===== src/rtl/mem_stage_buf.sv =====
// mem_stage_buf -- in-order memory stage between execute and writeback.
//
// Tracks up to DEPTH instructions in a circular buffer so several loads and
// stores can be outstanding on the data port at once. Non-memory ops and
// faulting memory ops are enqueued already complete. Legal memory ops issue
// a request on acceptance and complete when their in-order response returns.
//
// Ports:
//   clk, rst                 clock; asynchronous active-low reset
//   in_valid/in_ready        execute -> stage handshake
//   in_load/in_store/in_funct3/in_addr/in_wdata   memory op description
//   in_rd_addr/in_rd_data/in_we                   non-memory writeback
//   dmem_req/dmem_ready      request handshake to the data port
//   dmem_addr/rmask/wmask/wdata                   lane-aligned request
//   dmem_resp/dmem_rdata     in-order response, one per accepted request
//   out_valid/out_ready      head entry -> writeback handshake
//   out_rd_addr/out_rd_data/out_we/out_mem_rdata/out_exc  head entry
//   resp_err                 sticky: response arrived with nothing pending
module mem_stage_buf #(
    parameter int XLEN  = 32,
    parameter int DEPTH = 4
) (
    input  logic                clk,
    input  logic                rst,
    input  logic                in_valid,
    output logic                in_ready,
    input  logic                in_load,
    input  logic                in_store,
    input  logic [2:0]          in_funct3,
    input  logic [XLEN-1:0]     in_addr,
    input  logic [XLEN-1:0]     in_wdata,
    input  logic [4:0]          in_rd_addr,
    input  logic [XLEN-1:0]     in_rd_data,
    input  logic                in_we,
    output logic                dmem_req,
    input  logic                dmem_ready,
    output logic [XLEN-1:0]     dmem_addr,
    output logic [XLEN/8-1:0]   dmem_rmask,
    output logic [XLEN/8-1:0]   dmem_wmask,
    output logic [XLEN-1:0]     dmem_wdata,
    input  logic                dmem_resp,
    input  logic [XLEN-1:0]     dmem_rdata,
    output logic                out_valid,
    input  logic                out_ready,
    output logic [4:0]          out_rd_addr,
    output logic [XLEN-1:0]     out_rd_data,
    output logic                out_we,
    output logic [XLEN-1:0]     out_mem_rdata,
    output logic                out_exc,
    output logic                resp_err
);

    localparam int NB   = XLEN / 8;
    localparam int OFFW = $clog2(NB);
    localparam int PTRW = $clog2(DEPTH);

    typedef struct packed {
        logic            done;
        logic            exc;
        logic            we;
        logic            mem;     // issued a request, expects a response
        logic            load;
        logic [4:0]      rd_addr;
        logic [2:0]      funct3;
        logic [OFFW-1:0] offset;
        logic [XLEN-1:0] data;
        logic [XLEN-1:0] raw;
    } entry_t;

    entry_t          ent [DEPTH];
    logic [PTRW-1:0] head, tail, pend;
    logic [PTRW:0]   count;
    logic            pend_vld;

    // ---------------- request decode ----------------
    logic [OFFW-1:0] offset;
    logic            mem_op, legal, aligned, mem_ok, has_room, enq, deq;
    logic [NB-1:0]   lane_base, lane_mask;

    assign offset = in_addr[OFFW-1:0];
    assign mem_op = in_load | in_store;

    always_comb begin
        legal = 1'b0;
        if (in_load) begin
            case (in_funct3)
                3'b000, 3'b001, 3'b010, 3'b100, 3'b101: legal = 1'b1;
                3'b011, 3'b110:                         legal = (XLEN == 64);
                default:                                legal = 1'b0;
            endcase
        end else if (in_store) begin
            case (in_funct3)
                3'b000, 3'b001, 3'b010: legal = 1'b1;
                3'b011:                 legal = (XLEN == 64);
                default:                legal = 1'b0;
            endcase
        end
    end

    always_comb begin
        aligned   = 1'b1;
        lane_base = '0;
        case (in_funct3[1:0])
            2'b00: begin lane_base = NB'(1);  aligned = 1'b1;              end
            2'b01: begin lane_base = NB'(3);  aligned = ~offset[0];        end
            2'b10: begin lane_base = NB'(15); aligned = (offset[1:0] == 2'b00); end
            default: begin lane_base = '1;    aligned = (offset == '0);   end
        endcase
    end

    assign mem_ok    = mem_op & legal & aligned;
    assign lane_mask = lane_base << offset;
    assign has_room  = (count < (PTRW+1)'(DEPTH));

    // rst gates the handshakes so nothing is offered or accepted in reset.
    assign in_ready   = rst & has_room & (~mem_ok | dmem_ready);
    assign dmem_req   = rst & in_valid & mem_ok & has_room;
    assign dmem_addr  = {in_addr[XLEN-1:OFFW], OFFW'(0)};
    assign dmem_rmask = (in_load  & mem_ok) ? lane_mask : '0;
    assign dmem_wmask = (in_store & mem_ok) ? lane_mask : '0;
    assign dmem_wdata = (in_store & mem_ok) ? (in_wdata << {offset, 3'b000}) : '0;

    assign enq = in_valid & in_ready;
    assign deq = out_valid & out_ready;

    entry_t new_ent;
    always_comb begin
        new_ent         = '0;
        new_ent.done    = ~mem_ok;
        new_ent.exc     = mem_op & ~mem_ok;
        new_ent.we      = mem_op ? 1'b0 : in_we;
        new_ent.mem     = mem_ok;
        new_ent.load    = in_load;
        new_ent.rd_addr = in_rd_addr;
        new_ent.funct3  = in_funct3;
        new_ent.offset  = offset;
        new_ent.data    = mem_op ? '0 : in_rd_data;
    end

    // ---------------- response matching ----------------
    // Responses are in order, so the pending entry is always the oldest live
    // entry still waiting on the port; derive it from head instead of
    // maintaining a separate pointer that could drift out of step.
    always_comb begin
        pend     = '0;
        pend_vld = 1'b0;
        for (int i = 0; i < DEPTH; i++) begin
            if (!pend_vld && ((PTRW+1)'(i) < count) &&
                ent[head + PTRW'(i)].mem && !ent[head + PTRW'(i)].done) begin
                pend     = head + PTRW'(i);
                pend_vld = 1'b1;
            end
        end
    end

    logic [XLEN-1:0] sh, ld_val;
    assign sh = dmem_rdata >> {ent[pend].offset, 3'b000};

    always_comb begin
        case (ent[pend].funct3)
            3'b000:  ld_val = XLEN'($signed(sh[7:0]));
            3'b100:  ld_val = XLEN'(sh[7:0]);
            3'b001:  ld_val = XLEN'($signed(sh[15:0]));
            3'b101:  ld_val = XLEN'(sh[15:0]);
            3'b010:  ld_val = XLEN'($signed(sh[31:0]));
            3'b110:  ld_val = XLEN'(sh[31:0]);
            default: ld_val = sh;
        endcase
    end

    // ---------------- state ----------------
    always_ff @(posedge clk or negedge rst) begin
        if (!rst) begin
            for (int i = 0; i < DEPTH; i++) ent[i] <= '0;
            head     <= '0;
            tail     <= '0;
            count    <= '0;
            resp_err <= 1'b0;
        end else begin
            if (enq) begin
                ent[tail] <= new_ent;
                tail      <= tail + 1'b1;
            end
            if (deq) head <= head + 1'b1;

            // pend is never tail while a slot is free, so this cannot
            // collide with the enqueue write above.
            if (dmem_resp) begin
                if (pend_vld) begin
                    ent[pend].done <= 1'b1;
                    if (ent[pend].load) begin
                        ent[pend].data <= ld_val;
                        ent[pend].raw  <= dmem_rdata;
                        ent[pend].we   <= (ent[pend].rd_addr != 5'd0);
                    end else begin
                        ent[pend].we   <= 1'b0;
                    end
                end else begin
                    resp_err <= 1'b1;
                end
            end

            case ({enq, deq})
                2'b10:   count <= count + 1'b1;
                2'b01:   count <= count - 1'b1;
                default: count <= count;
            endcase
        end
    end

    // ---------------- head outputs ----------------
    assign out_valid     = (count != '0) & ent[head].done;
    assign out_we        = out_valid & ent[head].we;
    assign out_exc       = out_valid & ent[head].exc;
    assign out_rd_addr   = ent[head].rd_addr;
    assign out_rd_data   = out_we ? ent[head].data : '0;
    assign out_mem_rdata = ent[head].raw;

endmodule

===== config.mk =====
export PLATFORM = ihp-sg13g2
export DESIGN_NAME = mem_stage_buf
export DESIGN_NICKNAME = d
export VERILOG_FILES = /design/src/rtl/mem_stage_buf.sv
export SDC_FILE = /design/constraint.sdc
export NUM_CORES = 1
export LEC_CHECK = 0
export ABC_AREA = 1
export BUFFER_PORTS_ARGS = -buffer_cell sg13g2_buf_2
export CAP_MARGIN = 20
export CORE_ASPECT_RATIO = 1.4
export CORE_UTILIZATION = 58
export CTS_CLUSTER_SIZE = 7
export DETAILED_ROUTE_END_ITERATION = 12
export HOLD_SLACK_MARGIN = 0.08
export PLACE_DENSITY = 0.82
export SLEW_MARGIN = 40
export SYNTH_ARGS = -nofsm -noshare
export SYNTH_HDL_FRONTEND = slang
export SYNTH_SLANG_ARGS = --single-unit

===== constraint.sdc =====
create_clock -name clk -period 2.7 [get_ports clk]
set_clock_uncertainty 0.1 [all_clocks]
set_input_delay 0.27 -clock clk [delete_from_list [all_inputs] [get_ports clk]]
set_output_delay 0.27 -clock clk [all_outputs]
set_load 0.1 [all_outputs]

==> results of run 1 <==
## final cells by class
type                            instances  area [µm²]
Fill cell                            2572       17620
Multi-Input combinational cell       1638       14960
Sequential cell                       324       15870
Inverter                              212        1192
Tie cell                                2       14.52
Clock buffer                           58        2631
Timing Repair Buffer                  637        6866
## final timing paths
path	slack, ns	endpoint	startpoint	depth (start not counted)
max reg2reg	0.03	ent[283]$_DFF_PN0_	head[0]$_DFFE_PN0P_	23
max	0.03	ent[283]$_DFF_PN0_	head[0]$_DFFE_PN0P_	23
min in group asynchronous	0.29	ent[24]$_DFF_PN0_	rst	2
min reg2reg	0.18	resp_err$_DFFE_PN0P_	resp_err$_DFFE_PN0P_	1
min	0.11	ent[66]$_DFF_PN0_	in_funct3[0]	3
max in group asynchronous	0.77	ent[136]$_DFF_PN0_	rst	8
## flip-flops by register name (all words and copies together) (netlist names)
| name | flops |
|---|---|
| head | 2 |
| count | 3 |
| ent | 316 |
| resp_err | 1 |
| tail | 2 |
## logic make-up (layout without fill, tap and decap cells)
logic type | after synthesis | in the layout
flops | 324 | 324
compound gates | 681 | 681
simple gates | 900 | 900
other cells | 1 | 2
xor+xnor | 6 | 6
mux | 51 | 51
buf+inv | 466 | 907
## cell usage after synthesis (all sizes together)
cell type / n
nand3b: 1
nand4: 10
nand3: 51
nor3: 127
nor2b: 9
nand2b: 15
a21oi: 153
dfrbpq: 324
a22oi: 129
buf: 254
xnor2: 4
inv: 212
and3: 2
xor2: 2
tielo: 1
a21o: 2
nand2: 505
o21ai: 397
and2: 1
nor4: 5
mux2: 51
nor2: 174
## placed cells by master (no fill, tap or decap), drive strengths merged, types with 51 or more instances in the layout
master  netlist  routed
a21oi       153     153
a22oi       129     129
buf         254     688
dfrbpq      324     324
inv         212     212
mux2         51      51
nand2       505     505
nand3        51      51
nor2        174     174
nor3        127     127
o21ai       397     397
## tightest hold or removal path, cell delays in order
cell and delay, ns:
buf_2 0.08, nand2_1 0.04, o21ai_1 0.05
## routing by layer
layer / vias to the layer above / wire length [µm] / track usage, %
Metal5: - / 108 / 0
Metal3: 1507 / 35700 / 20.15
Metal2: 9374 / 43200 / 38.96
Metal1: 9186 / - / -
Metal4: 26 / 12050 / 2.644
## metrics by stage
| stage | instances | cell area (µm²) | hold slack (ns) |
|---|---|---|---|
| final | 2871 | 41540 | 0.1109 |
| after global routing | 2871 | 41540 | 0.09347 |
| after CTS | 2835 | 40860 | 0.08548 |
| after detailed placement | 2761 | 37940 | 0.1805 |
| after global placement | 2761 | 37940 | 0.1752 |
| after floorplan | 2430 | 34550 | 0.1675 |
## repair_timing
item / CTS / global route
endpoints found under the hold margin: 12 / 0
gates cloned: 0 / 0
resized for setup: 18 / 86
setup buffers: 9 / 38
pin swaps: 5 / 29
endpoints found under the setup margin: 234 / 275
hold buffers: 7 / 0
==> results.tsv, run 1 <==
metric	value	unit
dieArea	78110	µm²
synth-compound-area-share	18.59	%
grt_max_degree	9	
wire_per_inst	31.72	µm
synth_comb_area_leader	simple AND/OR/NAND/NOR gates	
muxShareOfSynthArea	2.679	%
yosys_register_bits	324	
drv_cap	0	
fin_crit_sh	99.03	%
cts_buffers	56	
cp_top_family	simple AND/OR/NAND/NOR gates	
die_y	323.8	µm
dr.first_iter.drc_count	1840	
core	59160	µm²
drtPass1Iterations	5	
synth_area_per_cell	14.22	µm²
fin_setup_tns	0	ns
routed_via_density	6.999	
start_kind	register	
cpPeakStageDelay	0.24	ns
cp_slowest_cell	dfrbpq_2	
synth_warnings	1	
rows	76	
nets	3016	
tightest_slew	0.5148	ns
htreeDepth	3	
grt_overflow	0	
clk_pin_slew	0.03	ns
syn-cell-area	34550	µm²
cp_cell_sequence	buf_8 > xnor2_1 > nand3_1 > buf_1 > nand3_1 > nand2_2 > nor3_1 > nor2_1 > nand2_2 > buf_1 > nand2_2 > nor2_1 > nor2_2 > nand2_2 > buf_4 > buf_4 > buf_4 > a21oi_1 > o21ai_1 > nand2_2 > nand2_2 > nand2_1 > nand2_1	
max_freq	374.0	MHz
synthSimpleGateAreaFrac	21.43	%
clock_sinks	324	
dp_hpwl	68400	µm
start_util	58.40	%
drv_fanout	0	
drive_gt1_share	19.47	%
grt_pass1_wl	135500	µm
grtUsageTotal	14.85	%
ys_seq_area_share	45.95	%
max-clock-path-buffers	3	
final-setup-viol-count	0	
status	completed	
yosysTopAreaCell	dfrbpq_1	
synthTopCellsByArea	dfrbpq_1, o21ai_1, nand2_1	
end_kind	register	
critPathBufInv	6	
relSlewSlack	79.47	%
drtAntennaViolNets	0	
cp.arrival	2.74	ns
place_ws	-0.1340	ns
antenna_found_initial	0	
ys_types	32	
synth_top_area_share	45.95	%
diodes	0	
insertion_delay	0.27	ns
syn_inst	2429	
hold_class	input pin to register	
die_x	241.3	µm
port_buffers	229	
path_max_fanout	8	
via_count	20090	
totalWireLength	91060	µm
n_tap_cell	0	
cts_tree	built	
syn_to_final_growth	20.23	%
cp_common_cell	nand2_2	
hold_viol	0	
required	2.76	ns
critPathKind	register to register	
ios	292	
utilization	70.21	%
cts_root_buf	buf_16	
drcViolationCount	0	
synthXorXnorAreaFrac	0.2521	%
place.gp.congestion	0.5573	
min_period	2.674	ns
drv_slew	0	
worst_slack	0.02614	ns
grt_pass1_vias	18770	
Power of run 1 is not shown: default switching activity piles up to over one toggle a cycle in this logic, so the estimate is an artifact.
==> run 2: changes to the inputs <==
- PLACE_DENSITY: 0.82 -> 0.94
==> results.tsv, run 2 (synthesis results as in run 1) <==
metric	value	unit	change
grt_pass1_wl	146400	µm	+8.0%
largest_register	ent		
dieArea	78110	µm²	unchanged
ios	292		unchanged
die_x	241.3	µm	unchanged
final_cell_mix	o21ai_1, nand2_1, dfrbpq_1, buf_1, buf_2		
drv_slew	0		unchanged
max-clock-path-buffers	3		unchanged
die_y	323.8	µm	unchanged
grt_overflow	0		unchanged
syn_to_final_growth	20.69	%	
relSlewSlack	78.56	%	-0.91 points
diodes	0		unchanged
holdWs	0.1172	ns	+0.006240 ns
nets	3016		unchanged
final-setup-viol-count	162		+162
violations	negative setup slack		
htreeDepth	3		unchanged
grtUsageTotal	16.16	%	+1.3 points
status	finished with violations		
cts_root_buf	buf_16		
rows	76		unchanged
fin_crit_sh	109.9	%	+11 points
dr.first_iter.drc_count	2736		+49%
clk_pin_slew	0.02	ns	about the same
core	59160	µm²	unchanged
cp.arrival	3.01	ns	+0.27 ns
cts_tree	built		
end_kind	register		
start_util	58.40	%	unchanged
drv_cap	0		unchanged
totalWireLength	110400	µm	+21%
drcViolationCount	0		unchanged
place.gp.congestion	0.5368		-3.7%
drtAntennaViolNets	0		unchanged
min_period	2.967	ns	+0.2930 ns
n_tap_cell	0		unchanged
wire_per_inst	38.46	µm	+21%
hold_class	input pin to register		
insertion_delay	0.29	ns	+0.02 ns
grt_max_degree	9		unchanged
numPlacedInstances	2778		+0.62%
critPathKind	register to register		
fin_area	41690	µm²	+0.38%
drive_gt1_share	20.45	%	+0.98 points
drv_fanout	0		unchanged
worst_slack	-0.2669	ns	-0.2930 ns
required	2.74	ns	-0.02 ns
placed_area	38160	µm²	+0.58%
n_fill_cell	2284		-11%
grt_pass1_vias	19530		+4.0%
rsz0062_at_grt	yes		
layout_commonest_cell	o21ai_1		
dp_hpwl	70430	µm	+3.0%
top_regs	ent: 316 flops, count: 3 flops		
port_buffers	229		unchanged
tightest_slew	0.5375	ns	+0.02273 ns
routed_via_density	7.900		+13%
drtPass1Iterations	7		+2
place_ws	-0.05322	ns	+0.08082 ns
clock_sinks	324		unchanged
path_max_fanout	8		unchanged
via_count	22680		+13%
max_freq	337.1	MHz	-9.9%
final_cell_count_no_fill	2871		unchanged
antenna_found_initial	0		unchanged
hold_viol	0		unchanged
largest_reg_flops	316		unchanged
start_kind	register		
cts_buffers	56		unchanged
[run 2: path summary, 6_finish.rpt]
| check | from | endpoint | slack (ns) | cells past startpoint |
|---|---|---|---|---|
| max in group asynchronous | rst | ent[298]$_DFF_PN0_ | 0.82 | 7 |
| setup reg to reg | head[0]$_DFFE_PN0P_ | ent[129]$_DFF_PN0_ | -0.27 | 23 |
| hold reg to reg | resp_err$_DFFE_PN0P_ | resp_err$_DFFE_PN0P_ | 0.19 | 1 |
| hold / removal | in_addr[0] | ent[143]$_DFF_PN0_ | 0.12 | 3 |
| min in group asynchronous | rst | ent[255]$_DFF_PN0_ | 0.31 | 2 |
| setup / recovery | head[0]$_DFFE_PN0P_ | ent[129]$_DFF_PN0_ | -0.27 | 23 |
[run 2: repair_timing]
| action | 4_1_cts | 5_1_grt |
|---|---|---|
| gates cloned | 0 | 0 |
| endpoints found under the setup margin | 158 | 283 |
| gates resized for setup | 17 | 110 |
| endpoints found under the hold margin | 9 | 0 |
| pin swaps | 6 | 34 |
| setup buffers | 3 | 34 |
| hold buffers | 6 | 0 |
[run 2: final cells by class]
class,instances,area [µm²],share of cell area (%)
inverters,212,1196,2.868
flip-flops and latches,324,15880,38.08
clock buffers,58,2631,6.310
multi-input cells,1638,15010,36.01
repair buffers,637,6965,16.71
tie cells,2,14.52,0.03481
[run 2: critical path: stages (launching register included)]
cell and delay, ns:
dfrbpq_2 0.20, buf_8 0.09, inv_4 0.04, nand2_1 0.09, nand3_1 0.10, nor2_2 0.08
inv_1 0.07, nand2_2 0.09, nor2_2 0.12, nand3_1 0.19, a21oi_2 0.17, buf_1 0.10
nand3_1 0.13, nand2_1 0.10, nor2_2 0.07, buf_8 0.09, buf_2 0.13, buf_2 0.13
o21ai_1 0.25, nand2_2 0.12, nand3_1 0.08, buf_4 0.12, nand2_1 0.09, nand2_1 0.08
[run 2: through the flow]
| step | TNS [ns] | utilization (%) |
|---|---|---|
| floorplan | -1.054 | - |
| CTS | 0 | 69.28 |
| finish | -12.37 | 70.48 |
| global route | -35.92 | 70.48 |
| detailed placement | -0.7988 | 64.51 |
| global placement | 0 | 64.49 |
[run 2: routing by layer]
metal | track usage [%] | vias to the layer above | wire length (µm)
Metal1 | - | 9193 | -
Metal2 | 42.14 | 10310 | 45350
Metal3 | 20.71 | 2966 | 39370
Metal4 | 4.670 | 208 | 24730
Metal5 | 0 | - | 978
Power of run 2 is left out for the same reason.
==> run 3: changes to the inputs <==
- CELL_PAD_IN_SITES_DETAIL_PLACEMENT: unset -> 0
- CELL_PAD_IN_SITES_GLOBAL_PLACEMENT: unset -> 1
- CORE_UTILIZATION: 58 -> 45
==> results.tsv, run 3 (synthesis results as in run 1) <==
metric	value	unit	change
status	completed		
cts_tree	built		
drv_fanout	0		unchanged
drive_gt1_share	19.00	%	-1.4 points
end_kind	register		
insertion_delay	0.28	ns	about the same
powerDensity	747.1	nW/µm²	
ios	292		unchanged
cp_top_family	simple AND/OR/NAND/NOR gates		
grt_max_degree	9		unchanged
final-setup-viol-count	0		-100%
layout_commonest_cell	o21ai_1		
worst_slack	0.05890	ns	+0.3258 ns
final_cell_count_no_fill	2858		-0.45%
power_frac_seq	31.9	%	
grt_pass1_wl	133800	µm	-8.6%
leakage	2452	nW	
relSlewSlack	83.54	%	+5.0 points
via_count	19060		-16%
hold_viol	0		unchanged
port_buffers	229		unchanged
largest_register	ent		
cts_buffers	56		unchanged
max_freq	378.6	MHz	+12%
critPathBufInv	3		-5
cp_slowest_cell	a22oi_1		
clk_pin_slew	0.02	ns	about the same
wire_per_inst	31.24	µm	-19%
rows	86		+13%
drv_cap	0		unchanged
cp_cell_sequence	buf_2 > xnor2_1 > nand3_1 > nor2b_2 > nor2_2 > nand3_1 > nand2_2 > nand2_2 > nor3_1 > nor2_1 > nand2_2 > buf_1 > buf_1 > a21oi_1 > a22oi_1 > o21ai_1		
fin_setup_tns	0	ns	+12.37 ns
cts_root_buf	buf_16		
n_tap_cell	0		unchanged
tightest_slew	0.4128	ns	-0.1247 ns
grt_pass1_vias	18400		-5.8%
diodes	0		unchanged
top_regs	ent: 316 flops, count: 3 flops		
drcViolationCount	0		unchanged
dr.first_iter.drc_count	1481		-46%
min_period	2.641	ns	-0.3258 ns
place.gp.congestion	0.5195		-3.2%
grt_overflow	0		unchanged
critPathKind	register to register		
cpPeakStageDelay	0.29	ns	+0.04 ns
grtUsageTotal	11.63	%	-4.5 points
routed_via_density	6.669		-16%
dp_hpwl	69480	µm	-1.3%
start_kind	register		
totalWireLength	89280	µm	-19%
wl_metal2	44260	µm	-2.4%
htreeDepth	3		unchanged
nets	3003		-0.43%
max-clock-path-buffers	3		unchanged
ir_worst_vdd	0.01338	V	
core	75990	µm²	+28%
syn_to_final_growth	19.77	%	
dieArea	97660	µm²	+25%
die_y	362.8	µm	+12%
required	2.76	ns	+0.02 ns
cp_common_cell	nand2_2		
fin_crit_sh	97.82	%	-12 points
hold_class	input pin to register		
p_sw_share	42.84	%	
utilization	54.45	%	-16 points
numPlacedInstances	2762		-0.58%
drtPass1Iterations	5		-2
clock_sinks	324		unchanged
total_power	30.91	mW	
p_comb_share	53.2	%	
p_sw	13.24	mW	
final_cell_mix	o21ai_1, nand2_1, dfrbpq_1, buf_1, buf_2		
die_x	269.2	µm	+12%
p_int	17.67	mW	
drtAntennaViolNets	0		unchanged
largest_reg_flops	316		unchanged
drv_slew	0		unchanged
routed-wl-metal3	38750	µm	-1.6%
path_max_fanout	8		unchanged
place_ws	-0.1534	ns	-0.1002 ns
power_frac_clock	15.0	%	
antenna_found_initial	0		unchanged
route.metal4.wl	6155	µm	-75%
start_util	45.46	%	-13 points
cp.arrival	2.70	ns	-0.31 ns
[run 3: cell type report]
class	instances	area (µm²)
clock buffers	58	2631
fillers	4225	34610
inverters	212	1192
multi-input cells	1638	14910
flip-flops and latches	324	15880
tie cells	2	14.52
repair buffers	624	6753
[run 3: path summary, 6_finish.rpt]
path                                            from                    to  cells after the start  slack [ns]
worst max-delay path             head[0]$_DFFE_PN0P_    ent[269]$_DFF_PN0_                     16        0.06
worst min-delay path                    in_funct3[0]     ent[66]$_DFF_PN0_                      3        0.12
worst max register to register   head[0]$_DFFE_PN0P_    ent[269]$_DFF_PN0_                     16        0.06
worst min register to register  resp_err$_DFFE_PN0P_  resp_err$_DFFE_PN0P_                      1        0.19
max in group asynchronous                        rst     ent[56]$_DFF_PN0_                      7        0.91
min in group asynchronous                        rst      ent[1]$_DFF_PN0_                      1        0.19
[run 3: layer usage]
| layer | vias up | track usage (%) | share of wire, % |
|---|---|---|---|
| Metal3 | 864 | 17.84 | 43 |
| Metal5 | - | 0 | 0.12 |
| Metal1 | 9165 | - | - |
| Metal2 | 9016 | 29.27 | 50 |
| Metal4 | 16 | 0.5856 | 6.9 |
[run 3: timing repair]
item	4_1_cts	5_1_grt
resized for setup	12	47
cloned	0	0
pin swaps	11	18
setup buffers	11	16
setup endpoints to repair	229	289
endpoints found under the hold margin	14	4
hold buffers	7	4
[run 3: per-stage QoR]
stage,hold WS [ns],area (µm²)
4_1_cts,0.09276,40970
6_report,0.1241,41380
3_3_place_gp,0.1724,38060
3_5_place_dp,0.1771,38060
2_1_floorplan,0.1675,34550
5_1_grt,0.08014,41380
[run 3: worst min-delay path, stage by stage]
cell     delay [ns]
buf_2          0.09
nand2_1        0.05
o21ai_1        0.04
[run 3: power groups by stage]
stage | Sequential [mW] | Combinational, mW | Clock, mW
2_1_floorplan | 9.63 | 11.8 | 0
3_3_place_gp | 9.82 | 14.6 | 0
3_5_place_dp | 9.86 | 14.9 | 0
4_1_cts | 9.83 | 15.5 | 4.62
5_1_grt | 9.95 | 17.6 | 4.80
6_report | 9.85 | 16.4 | 4.62
No activity file was read; power rests on OpenSTA's default activity.
